## src/rtl/vga_timing_out.sv

```systemverilog
// rtl/vga_timing_out.sv - progressive VGA raster, composer pacing strobes and aligned pixel output stage
module vga_timing_out #(
    parameter int CLK_DIV      = 2,
    parameter int H_ACTIVE     = 640,
    parameter int H_FP         = 16,
    parameter int H_SYNC       = 96,
    parameter int H_BP         = 48,
    parameter int V_ACTIVE     = 480,
    parameter int V_FP         = 10,
    parameter int V_SYNC       = 2,
    parameter int V_BP         = 33,
    parameter bit HSYNC_POL    = 1'b0,
    parameter bit VSYNC_POL    = 1'b0,
    parameter int DATA_LATENCY = 2
) (
    input  logic       clk,
    input  logic       rst,
    input  logic       enable,
    output logic       display_next_frame,
    output logic       display_next_line,
    output logic       display_next_pixel,
    output logic       display_current_field,
    input  logic [7:0] display_data,
    output logic [7:0] vga_data,
    output logic       vga_hsync,
    output logic       vga_vsync,
    output logic       vga_active
);

    localparam int H_TOTAL = H_ACTIVE + H_FP + H_SYNC + H_BP;
    localparam int V_TOTAL = V_ACTIVE + V_FP + V_SYNC + V_BP;

    localparam logic [2:0] DIV_LAST = 3'(CLK_DIV - 1);
    localparam logic [9:0] H_LAST   = 10'(H_TOTAL - 1);
    localparam logic [9:0] V_LAST   = 10'(V_TOTAL - 1);
    localparam logic [9:0] H_ACT    = 10'(H_ACTIVE);
    localparam logic [9:0] V_ACT    = 10'(V_ACTIVE);
    localparam logic [9:0] HS_BEG   = 10'(H_ACTIVE + H_FP);
    localparam logic [9:0] HS_END   = 10'(H_ACTIVE + H_FP + H_SYNC);
    localparam logic [9:0] VS_BEG   = 10'(V_ACTIVE + V_FP);
    localparam logic [9:0] VS_END   = 10'(V_ACTIVE + V_FP + V_SYNC);

    // Pipeline entry layout: {strobe, hs, vs, act}
    localparam int P_STB = 3;
    localparam int P_HS  = 2;
    localparam int P_VS  = 1;
    localparam int P_ACT = 0;

    logic [2:0] div_cnt_q;
    logic [9:0] h_cnt_q;
    logic [9:0] v_cnt_q;
    logic       next_pixel_q;
    logic       next_line_q;
    logic       next_frame_q;
    logic [3:0] pipe_q [0:DATA_LATENCY];
    logic [7:0] vga_data_q;
    logic       vga_active_q;
    logic       vga_hsync_q;
    logic       vga_vsync_q;

    logic       run;
    logic       pix_stb;
    logic       hs_d;
    logic       vs_d;
    logic       act_d;
    logic       line_end_d;
    logic [3:0] out_tap;

    // Raster decode from the pre-increment counters
    always_comb begin
        run        = enable && !rst;
        pix_stb    = enable && (div_cnt_q == DIV_LAST);
        hs_d       = (h_cnt_q >= HS_BEG) && (h_cnt_q < HS_END);
        vs_d       = (v_cnt_q >= VS_BEG) && (v_cnt_q < VS_END);
        act_d      = (h_cnt_q < H_ACT) && (v_cnt_q < V_ACT);
        line_end_d = (h_cnt_q == H_LAST);
        out_tap    = pipe_q[DATA_LATENCY];
    end

    // Pixel divider and h/v counters; held at origin while stopped
    always_ff @(posedge clk) begin
        if (!run) begin
            div_cnt_q <= '0;
            h_cnt_q   <= '0;
            v_cnt_q   <= '0;
        end else begin
            div_cnt_q <= pix_stb ? 3'd0 : div_cnt_q + 3'd1;
            if (pix_stb) begin
                if (line_end_d) begin
                    h_cnt_q <= '0;
                    v_cnt_q <= (v_cnt_q == V_LAST) ? 10'd0 : v_cnt_q + 10'd1;
                end else begin
                    h_cnt_q <= h_cnt_q + 10'd1;
                end
            end
        end
    end

    // One-clock composer pacing strobes, registered the clock after pix_stb
    always_ff @(posedge clk) begin
        if (!run) begin
            next_pixel_q <= 1'b0;
            next_line_q  <= 1'b0;
            next_frame_q <= 1'b0;
        end else begin
            next_pixel_q <= pix_stb && (h_cnt_q < H_ACT);
            next_line_q  <= pix_stb && line_end_d;
            next_frame_q <= pix_stb && line_end_d && (v_cnt_q == V_LAST);
        end
    end

    // Decode carried alongside the strobes, then delayed to meet display_data
    always_ff @(posedge clk) begin
        if (!run) begin
            for (int i = 0; i <= DATA_LATENCY; i++) begin
                pipe_q[i] <= '0;
            end
        end else begin
            pipe_q[0] <= {pix_stb, hs_d, vs_d, act_d};
            for (int i = 1; i <= DATA_LATENCY; i++) begin
                pipe_q[i] <= pipe_q[i-1];
            end
        end
    end

    // Output stage: data, active and syncs update together on the delayed strobe
    always_ff @(posedge clk) begin
        if (!run) begin
            vga_data_q   <= '0;
            vga_active_q <= 1'b0;
            vga_hsync_q  <= !HSYNC_POL;
            vga_vsync_q  <= !VSYNC_POL;
        end else if (out_tap[P_STB]) begin
            vga_data_q   <= out_tap[P_ACT] ? display_data : 8'd0;
            vga_active_q <= out_tap[P_ACT];
            vga_hsync_q  <= out_tap[P_HS] ? HSYNC_POL : !HSYNC_POL;
            vga_vsync_q  <= out_tap[P_VS] ? VSYNC_POL : !VSYNC_POL;
        end
    end

    assign display_next_pixel    = next_pixel_q;
    assign display_next_line     = next_line_q;
    assign display_next_frame    = next_frame_q;
    assign display_current_field = 1'b0;
    assign vga_data              = vga_data_q;
    assign vga_active            = vga_active_q;
    assign vga_hsync             = vga_hsync_q;
    assign vga_vsync             = vga_vsync_q;

endmodule
```

## config.mk

```make
export PLATFORM = asap7
export DESIGN_NAME = vga_timing_out
export DESIGN_NICKNAME = d
export VERILOG_FILES = /design/src/rtl/vga_timing_out.sv
export SDC_FILE = /design/constraint.sdc
export NUM_CORES = 1
export LEC_CHECK = 0
export ABC_AREA = 1
export BUFFER_PORTS_ARGS = -buffer_cell BUFx2_ASAP7_75t_R
export CORE_ASPECT_RATIO = 1.75
export CORE_MARGIN = 3
export CORE_UTILIZATION = 55
export CORNER = WC
export CTS_BUF_LIST = BUFx8_ASAP7_75t_R
export DETAILED_ROUTE_END_ITERATION = 16
export GPL_TIMING_DRIVEN = 0
export PLACE_DENSITY_LB_ADDON = 0.12
export SLEW_MARGIN = 25
export SYNTH_ARGS = -nofsm -noshare
export SYNTH_HDL_FRONTEND = slang
export SYNTH_SLANG_ARGS = --single-unit
```

## constraint.sdc

```tcl
# times in ps, capacitances in fF
create_clock -name clk -period 360 [get_ports clk]
set_input_delay 18 -clock clk [delete_from_list [all_inputs] [get_ports clk]]
set_output_delay 18 -clock clk [all_outputs]
set_load 2 [all_outputs]
```

## Word level (Yosys, flattened, before mapping)

Memory sizes are Yosys's and may differ from the RTL's.
Index checks and enable logic that the tools add are counted.

| storage, ports and cells | value |
|---|---|
| output and inout port bits | 15 |
| memory bits (writable) | 12 |
| word-level logic and storage cells | 48 |
| memories | 1 |
| bits in registers | 37 |
| input bits | 11 |

| operators by class | value |
|---|---|
| bitwise logic cells | 4 |
| add/sub/neg operators | 3 |
| reduce and logical (&&, ||, !) cells | 11 |
| eq/ne operators | 3 |
| mux-type cells | 10 |
| $lt $le $gt $ge | 6 |

Memories:

| memory | words | bits a word | rd ports | clocked after memory_dff | write ports | line | text |
|---|---|---|---|---|---|---|---|
| pipe_q | 3 | 4 | 3 | 0 | 3 | 55 | `logic [3:0] pipe_q [0:DATA_LATENCY];` |

Operators by type and width:

| cell | number |
|---|---|
| $add A10 B1 Y10 const B | 2 |
| $eq A10 B10 Y1 const B | 2 |
| $lt A10 B10 Y1 const B | 2 |
| $lt A10 B9 Y1 const B | 2 |
| $mux W10 | 2 |
| $mux W4 | 3 |
| $ge A10 B10 Y1 const B | 1 |
| $ge A10 B9 Y1 const B | 1 |
| $logic_and A1 B1 Y1 | 8 |
| $mux W8 | 1 |
| $mux W1 | 4 |
| $add A3 B1 Y3 const B | 1 |
| $eq A3 B1 Y1 const B | 1 |
| $or A1 B1 Y1 | 3 |
| $reduce_and A2 Y1 | 1 |
| $reduce_or A2 Y1 | 1 |
| $logic_not A1 Y1 | 1 |
| $not A1 Y1 | 1 |

## Longest topological paths before layout

Gate-level depths: netlist of the first run.

| depth | value |
|---|---|
| word-level depth | 4 |
| depth in mapped cells | 8 |
| gate-level depth less buffers | 8 |

## Worst setup path before layout of the first run

No wires, ideal clock.

| timing | value |
|---|---|
| path kind | reg2reg |
| start | register div_cnt_q[1] |
| end | register h_cnt_q[5] |
| required time | 330.9 ps |
| cell stages (with the launch flop) | 8 |
| arrival | 357.8 ps |
| path buffers | 0 |
| setup slack | -26.9 ps |
| period minus slack after synthesis | 386.9 ps |
| library setup time | 29.1 ps |
| cells stage by stage | DFFHQNx1 INVx4 NOR2x2 NAND2x2 NOR2x2 NAND2x2 AND2x4 AND3x2 |

| between the ends | value |
|---|---|
| longest elaborated chain between the ends | 2 |

RTL lines:

| item | line | text |
|---|---|---|
| start: declaration | 49 | `logic [2:0] div_cnt_q;` |
| start signal: assignment | 87 | `div_cnt_q <= pix_stb ? 3'd0 : div_cnt_q + 3'd1;` |
| $eq A3 B1 Y1 | 72 | `pix_stb = enable && (div_cnt_q == DIV_LAST);` |
| $logic_and A1 B1 Y1 | 72 |  |
| end signal: assignment | 93 | `h_cnt_q <= h_cnt_q + 10'd1;` |
| end: declaration | 50 | `logic [9:0] h_cnt_q;` |

No other way between the ends.
A chain may end at the register's enable or synchronous reset.

## Worst setup path in the final report of the first run

Ends and elaborated chain as after synthesis.

==> results_dict.tcl, run 1 <==
set metrics [dict create \
    antenna-diode-count 0 \
    hold_path_class "input pin to flop" \
    finalPower_w 0.000224 \
    drt_iter0_drc 5 \
    min_from "display_data[0]" \
    die_h_um 16.2 \
    grt_use_total_pct 3.44 \
    syn-num-nets 258 \
    core_sq_um 56.2 \
    final_cell_mix "49 x DFFHQNx1, 44 x BUFx2, 34 x INVx1" \
    vias 2006 \
    peakVddDrop_v 0.00541 \
    postRouteWirelength_um 529 \
    start_util_pct 57.9 \
    grt_max_degree 17 \
    finalCritPeriodShare_pct 97.4 \
    first_global_vias 1888 \
    synth-main-ff-cell "DFFHQNx1" \
    layout_commonest_cell "DFFHQNx1" \
    clock_path_buffers 2 \
    ys_ff_latch 49 \
    holdPathEnd "vga_data[0]" \
    drtAntennaViolNets 0 \
    viasPerCell 5.42 \
    place_hpwl_um 418 \
    cts.sinks 49 \
    dieWidth_um 11.8 \
    ys_types 27 \
    io_buffer_count 24 \
    grt_remaining_overflow 0 \
    grt_pass1_wl_um 855 \
    cts.htree.levels 2 \
    cts_buffers 5 \
    p_leak_nw 474 \
    drv_slew 0 \
    async_flop_share_pct 0 \
    syn-cell-area_sq_um 32.5 \
    rows 36 \
    reg2reg_depth 8 \
    die_area_sq_um 191 \
    cap_violations 0 \
    final_hold_viol_count 0 \
    clock_latency_ps 71 \
    rr_startpoint "div_cnt_q[1]" \
    cp.arrival_ps 402 \
    cp_max_fo 9 \
    cp-end-kind "flop" \
    cts.clk_slew.worst_paths_ps 27 \
    syn_avg_cell_area_sq_um 0.132 \
    cts_tree "done" \
    grt_setup_unrepaired "true" \
    maxSlewHeadroom_pct 71.9 \
    whs_ps 4.94 \
    area_growth_pct 20.9 \
    layout_min_cycle_time_ps 351 \
    worst-r2r-setup-slack_ps 9 \
    syn_inst 247 \
    min_path_cells 3 \
    yosys_warnings 2 \
    io_pins 26 \
    status "finished clean" \
    start_kind "flop" \
    fmax_ghz 2.85 \
    cts-root-buf "BUFx8" \
    crit_type "flop to flop" \
    timing.rr.end "h_cnt_q[5]" \
    wl_per_cell_um 1.43 \
    drt_pass1_iterations 2 \
    power.density_nw_per_um2 5690 \
    critical_path_required_ps 411 \
    seq_area_frac_synth_pct 43.9 \
    tightest_slew_ps 89.8 \
    nets 308 \
    drive_gt1_share_pct 32.2 \
    finalSetupViolCount 0 \
    gp_congestion 0.476 \
    drc 0 \
    fin_worst_skew_ps 4.20 \
]
## worst max path at each step
stage	from	to	slack (ps)	cells after the start
floorplan	div_cnt_q[1]	h_cnt_q[5]	-27	7
global placement	div_cnt_q[1]	h_cnt_q[5]	-52	7
detailed placement	div_cnt_q[1]	h_cnt_q[5]	-54	7
CTS	v_cnt_q[1]	v_cnt_q[6]	0.6	6
global route	v_cnt_q[1]	v_cnt_q[5]	-4	6
finish	div_cnt_q[1]	h_cnt_q[5]	9	8
## layout make-up
cell class,instances,area [sq um]
timing repair buffer,43,3.31
buffer,7,0.510
fill,305,16.8
tap,72,2.10
clock inverter,3,0.262
inverter,36,1.63
multi-input combinational,154,16.3
clock buffer,5,0.875
tie,1,0.0437
sequential,49,14.3
## through the flow
step | instance area [sq um] | setup TNS (ps) | setup WS [ps] | utilization (%) | instances
2_1_floorplan | 32.5 | -157 | -26.9 | - | 247
3_3_place_gp | 36.4 | -494 | -52.3 | 64.7 | 343
3_5_place_dp | 36.4 | -510 | -53.8 | 64.7 | 343
4_1_cts | 38.9 | 0 | 0.633 | 69.2 | 365
5_1_grt | 39.3 | -5.09 | -3.55 | 70.0 | 370
6_report | 39.3 | 0 | 9.34 | 70.0 | 370
## per-layer routing
metal,GRT usage (%),routed length (um),vias to the layer above
M3,7.51,282,53
M7,0,0,-
M2,6.40,193,1054
M6,0,0,0
M5,1.24,14,0
M4,1.46,37,14
M1,-,-,885
## state kept, by name (all words and copies together), names as in the netlist
signal,flops
pipe_q,12
vga_vsync,1
display_next_line,1
vga_data,8
display_next_pixel,1
display_next_frame,1
div_cnt_q,3
vga_active,1
h_cnt_q,10
v_cnt_q,10
vga_hsync,1
## kinds of logic after synthesis
logic type / share of synthesized area (%)
AO/OA/AOI/OAI: 13.7
buffers and inverters: 6.59
AND/OR/NAND/NOR: 33.6
other: 0.135
XOR/XNOR: 1.97
flip-flops: 43.9
## repair_timing
| item | in CTS | in global routing |
|---|---|---|
| hold buffers | 2 | 0 |
| hold endpoints to repair | 2 | 0 |
| resized for setup | 4 | 2 |
| pin swaps | 2 | 1 |
| setup endpoints to repair | 16 | 7 |
| setup buffers | 12 | 5 |
## worst max-delay path, cell delays in order (launching register included)
cell and delay, ps:
DFFHQNx1 85, BUFx3 37, INVx4 13, NOR2x2 16
NAND2x2 20, BUFx4f 42, OR3x1 54, NAND2x1 19
AND3x2 43
## report_power, final
group | leakage [nW] | total, W | internal [W] | switching, W
clock network | 20.7 | 0.0000839 | 0.0000406 | 0.0000433
logic | 328 | 0.0000118 | 0.00000486 | 0.00000660
registers | 125 | 0.000128 | 0.000128 | 0.000000338
total | 474 | 0.000224 | 0.000173 | 0.0000503
## Yosys cell counts, drive strengths merged (3+ instances only)
master	number	area (sq um)
NAND3	5	0.802
AND4	4	0.408
AO21	10	0.875
BUF	7	0.510
XOR2	3	0.481
INV	36	1.63
AOI21	11	1.28
AO22	8	1.05
AND2	16	1.46
DFFHQN	49	14.3
NOR3	4	0.642
AND3	13	1.15
OR3	6	0.525
NAND2	23	2.25
NOR2	37	3.47
OAI21	8	0.933
(Power assumes the default switching activity.)
==> run 2, diff against run 1 <==
- GPL_TIMING_DRIVEN: 0 -> 1
==> run 2 against run 1 <==
Compared with the run above:
- combinational power barely moved
- global-route usage rose by 0.25 points
- via count rose by 2.1%
- largest cell class unchanged
- non-clock buffer count rose by 9
- die area did not move
- hold slack got worse by 0.33 ps
- clock power rose by 3.7%
- largest power group unchanged
- register-to-register slack improved by 7 ps
- flip-flop and latch count did not move
- final area rose by 1.7%
- worst setup slack improved by 6.6 ps
- wire length rose by 4.5%
==> results_dict.tcl, run 2 (synthesis results as in run 1) <==
set metrics [dict create \
    min_from "display_data[1]" \
    fmax_ghz 2.91 \
    final_hold_viol_count 0 \
    place_hpwl_um 454 \
    grt_pass1_wl_um 918 \
    peakVddDrop_v 0.00414 \
    core_sq_um 56.2 \
    crit_slowest_cell "DFFHQNx1" \
    crit_type "flop to flop" \
    dpl.cell_count 364 \
    worst-r2r-setup-slack_ps 16 \
    clock_latency_ps 70 \
    cts_resized 0 \
    timing.rr.end "v_cnt_q[1]" \
    cts_tree "done" \
    cp_max_fo 6 \
    drt_pass1_iterations 2 \
    cap_violations 0 \
    critical_path_required_ps 429 \
    first_global_vias 2098 \
    fin_ws_ps 16.0 \
    dieWidth_um 11.8 \
    grt_remaining_overflow 0 \
    antenna-diode-count 0 \
    crit_chain "AND2x2 -> NAND2x2 -> NOR2x2 -> NAND2x2 -> BUFx2 -> NOR2x2 -> NAND2x2 -> OAI21x1" \
    reg2reg_depth 8 \
    p_leak_nw 485 \
    path_common_cell "NAND2x2" \
    cts.clk_slew.worst_paths_ps 28 \
    io_pins 26 \
    m3_length_um 303 \
    hold_path_class "input pin to flop" \
    pre_cts_ws_ps 8.67 \
    cp-end-kind "flop" \
    rr_startpoint "div_cnt_q[2]" \
    holdPathEnd "vga_data[1]" \
    postRouteWirelength_um 553 \
    cp.arrival_ps 413 \
    final_util_pct 71.2 \
    die_h_um 16.2 \
    layout_commonest_cell "BUFx2" \
    cts_buffers 5 \
    max_stage_delay_ps 101 \
    cts.sinks 49 \
    cts.htree.levels 2 \
    status "finished clean" \
    vias 2049 \
    cts-root-buf "BUFx8" \
    rows 36 \
    die_area_sq_um 191 \
    top_regs "pipe_q (12), h_cnt_q (10), v_cnt_q (10)" \
    placed_area_sq_um 38.0 \
    finalCritPeriodShare_pct 95.6 \
    gp_congestion 0.491 \
    wl_per_cell_um 1.46 \
    drtAntennaViolNets 0 \
    io_buffer_count 24 \
    largest_reg_flops 12 \
    grt_setup_unrepaired "false" \
    fillers 312 \
    min_path_cells 3 \
    stdcell_area_sq_um 40.0 \
    grt_use_total_pct 3.70 \
    drive_gt1_share_pct 32.9 \
    viasPerCell 5.41 \
    whs_ps 4.61 \
    wl_m2_um 203 \
    layout_min_cycle_time_ps 344 \
    drc 0 \
    start_util_pct 57.9 \
    area_growth_pct 23.0 \
    grt_max_degree 23 \
    stdcell_count 379 \
    power.density_nw_per_um2 5670 \
    finalSetupViolCount 0 \
    clock_path_buffers 2 \
    maxSlewHeadroom_pct 43.3 \
    dr_wl_m4_um 32 \
    fin_worst_skew_ps 4.19 \
    drt_iter0_drc 34 \
    start_kind "flop" \
    tightest_slew_ps 181 \
    final_cell_mix "55 x BUFx2, 49 x DFFHQNx1, 34 x INVx1" \
    drv_slew 0 \
    nets 317 \
    regMostFlops "pipe_q" \
]
## run 2: changes by cell type in the layout (fill, tap and decap cells not counted), sizes merged
cell | before | now
BUF | 55 | 64
INV | 39 | 38
CKINVDC | 0 | 1
## run 2: critical path: cells and delay by family (launching register included)
family / cells / cell delay, ps
AO/OA/AOI/OAI: 1 / 17
buffers and inverters: 1 / 42
flip-flops: 1 / 101
AND/OR/NAND/NOR: 6 / 181
## run 2: what timing repair did
| action | in CTS | in global routing |
|---|---|---|
| setup buffers | 0 | 5 |
| hold buffers | 2 | 0 |
| endpoints found under the hold margin | 2 | 0 |
| setup endpoints to repair | 0 | 5 |
## run 2: stage by stage
step,power (W),TNS [ps]
detailed placement,0.000144,0
global placement,0.000144,0
floorplan,0.000140,-157
global route,0.000232,0
finish,0.000227,0
CTS,0.000228,0
## run 2: layout make-up
class                      instances  area, sq um  share of cell area, %
clock buffer                       5        0.875                   2.19
tie                                1       0.0437                  0.109
clock inverter                     3        0.525                   1.31
tap                               72         2.10                   5.25
multi-input combinational        154         16.0                   40.1
timing repair buffer              59         4.48                   11.2
sequential                        49         14.3                   35.7
inverter                          36         1.63                   4.08
## run 2: how the worst max path moves through the flow
| stage | startpoint | end | slack, ps |
|---|---|---|---|
| 2_1_floorplan | div_cnt_q[1] | h_cnt_q[5] | -27 |
| 3_3_place_gp | h_cnt_q[7] | v_cnt_q[1] | 14 |
| 3_5_place_dp | div_cnt_q[2] | v_cnt_q[1] | 9 |
| 4_1_cts | div_cnt_q[2] | v_cnt_q[1] | 8 |
| 5_1_grt | h_cnt_q[1] | v_cnt_q[1] | 0.6 |
| 6_report | div_cnt_q[2] | v_cnt_q[1] | 16 |
## run 2: power breakdown
group          switching [W]  internal (W)
Sequential       0.000000475      0.000128
Combinational     0.00000632    0.00000501
Clock              0.0000454     0.0000416
Total              0.0000522      0.000174
## run 2: metal layers
metal,track usage (%),vias to the layer above,share of wire (%)
M3,8.53,58,55
M7,0,-,0
M2,6.63,1074,37
M1,-,904,-
M6,0,0,0
M4,1.39,13,5.8
M5,1.16,0,2.4
==> run 3, diff against run 2 <==
- clock period: 360 -> 300 ps (I/O delays scaled with it)
==> run 3 against run 2 <==
Compared with the run above:
- the run now ends with negative setup slack unresolved
- wire length up 4.9%
- combinational power up 32%
- core utilization up 5.9 points
- largest power group unchanged
- flip-flop and latch count unchanged
- first-iteration DRC count down 29%
- fmax up 3.2%
- highest routed layer unchanged
- sequential share of layout area down 2.8 points
- clock power up 20%
- via count up 5.2%
- final cell count up 9.0%
- count of clock-buffer cells in the layout up 1
- non-clock buffer count up 34
==> results_dict.tcl, run 3 (synthesis results as in run 1) <==
set metrics [dict create \
    stdcell_area_sq_um 43.3 \
    postRouteWirelength_um 580 \
    grt_pass1_wl_um 941 \
    cts.htree.levels 2 \
    topRoutingLayerUsed "M5" \
    violations "negative setup slack" \
    drv_slew 0 \
    p_leak_nw 584 \
    cap_violations 0 \
    final_util_pct 77.1 \
    cts.clk_slew.worst_paths_ps 26 \
    final_hold_viol_count 0 \
    power.density_nw_per_um2 6320 \
    cts_tree "done" \
    dr_wl_m4_um 28 \
    wl_m2_um 215 \
    grt_remaining_overflow 0 \
    wl_per_cell_um 1.40 \
    viasPerCell 5.22 \
    cp_max_fo 5 \
    swShare_pct 20.9 \
    fin_ws_ps -33.4 \
    cp.arrival_ps 387 \
    p_clk_share_pct 38.1 \
    tns_ps -419 \
    start_util_pct 57.9 \
    regMostFlops "pipe_q" \
    clock_path_buffers 2 \
    dpl.cell_count 394 \
    dieWidth_um 11.8 \
    die_area_sq_um 191 \
    cts-root-buf "BUFx8" \
    status "finished, violations left" \
    start_kind "flop" \
    drt_iter0_drc 24 \
    nets 351 \
    drc 0 \
    drt_pass1_iterations 2 \
    area_growth_pct 33.2 \
    io_pins 26 \
    grt_setup_unrepaired "true" \
    rows 36 \
    comb_power_share_pct 5.7 \
    p_seq_share_pct 56.2 \
    cp-end-kind "flop" \
    hold_path_class "input pin to flop" \
    placed_area_sq_um 40.5 \
    drtAntennaViolNets 0 \
    vias 2156 \
    crit_type "flop to flop" \
    stdcell_count 413 \
    fillers 289 \
    gp_congestion 0.502 \
    layout_commonest_cell "BUFx2" \
    drive_gt1_share_pct 41.9 \
    die_h_um 16.2 \
    clock_latency_ps 69 \
    tightest_slew_ps 83.1 \
    final_cell_mix "74 x BUFx2, 49 x DFFHQNx1, 34 x INVx1" \
    critical_path_required_ps 354 \
    core_sq_um 56.2 \
    io_buffer_count 24 \
    finalSetupViolCount 20 \
    finalCritPeriodShare_pct 111 \
    layout_min_cycle_time_ps 333 \
    maxSlewHeadroom_pct 74.0 \
    m3_length_um 324 \
    cts.sinks 49 \
    grt_use_total_pct 3.81 \
    cts_buffers 5 \
    first_global_vias 2129 \
    fmax_ghz 3.00 \
    largest_reg_flops 12 \
    top_regs "pipe_q (12), h_cnt_q (10), v_cnt_q (10)" \
    p_int_w 0.000216 \
    grt_max_degree 21 \
    fin_worst_skew_ps 3.57 \
    place_hpwl_um 468 \
    antenna-diode-count 0 \
    p_sw_w 0.0000573 \
    min_path_cells 3 \
    reg2reg_depth 7 \
    peakVddDrop_v 0.00638 \
]
-- run 3: cell count changes in the layout (fill, tap and decap cells not counted), sizes merged --
cell | before | now
BUF | 64 | 99
CKINVDC | 1 | 0
-- run 3: critical path, cell delays in order, from the launching register on --
cell and delay [ps]:
DFFHQNx1 105, INVx4 23, NOR2x2 19, NAND2x2 26, NOR2x2 26, NAND2x2 35
AND2x4 40, AND3x2 42
-- run 3: path summary, 6_finish.rpt --
kind | startpoint | end | slack (ps)
max | div_cnt_q[1] | h_cnt_q[5] | -33
min | display_data[5] | vga_data[5] | 3
max reg2reg | div_cnt_q[1] | h_cnt_q[5] | -33
min reg2reg | pipe_q[0][2] | pipe_q[0][6] | 71
-- run 3: layout make-up --
cell class                      instances  area, sq um  area share, %
Timing Repair Buffer                   93         7.46           17.2
Tap cell                               72         2.10           4.85
Tie cell                                1       0.0437          0.101
Clock buffer                            6         1.05           2.42
Inverter                               36         1.66           3.84
Multi-Input combinational cell        154         16.5           38.2
Sequential cell                        49         14.3           33.0
Clock inverter                          2        0.160          0.370
-- run 3: stage by stage --
step           setup WS, ps  total power (W)  hold WS [ps]
2_1_floorplan         -85.4         0.000168          12.3
3_3_place_gp          -35.6         0.000173          72.4
3_5_place_dp          -43.7         0.000174          72.6
4_1_cts               -35.5         0.000275          1.12
5_1_grt               -46.4         0.000281         0.908
6_report              -33.4         0.000274          2.95
-- run 3: what timing repair did --
action / in CTS / in global routing
pin swaps: 17 / 8
cloned: 0 / 0
hold buffers: 1 / 2
gates resized for setup: 11 / 9
setup endpoints to repair: 18 / 25
hold endpoints to repair: 2 / 2
setup buffers: 4 / 5
-- run 3: metal layers --
metal / vias up / GRT usage (%)
M3: 53 / 8.64
M4: 13 / 1.35
M1: 972 / -
M5: 0 / 1.12
M7: - / 0
M2: 1118 / 7.16
M6: 0 / 0
-- run 3: power groups by stage --
stage	Combinational (W)	Sequential, W	Clock (W)
after CTS	0.0000148	0.000154	0.000106
after global placement	0.0000142	0.000159	0
after floorplan	0.00000868	0.000160	0
final	0.0000155	0.000154	0.000104
after global routing	0.0000163	0.000154	0.000111
after detailed placement	0.0000143	0.000159	0
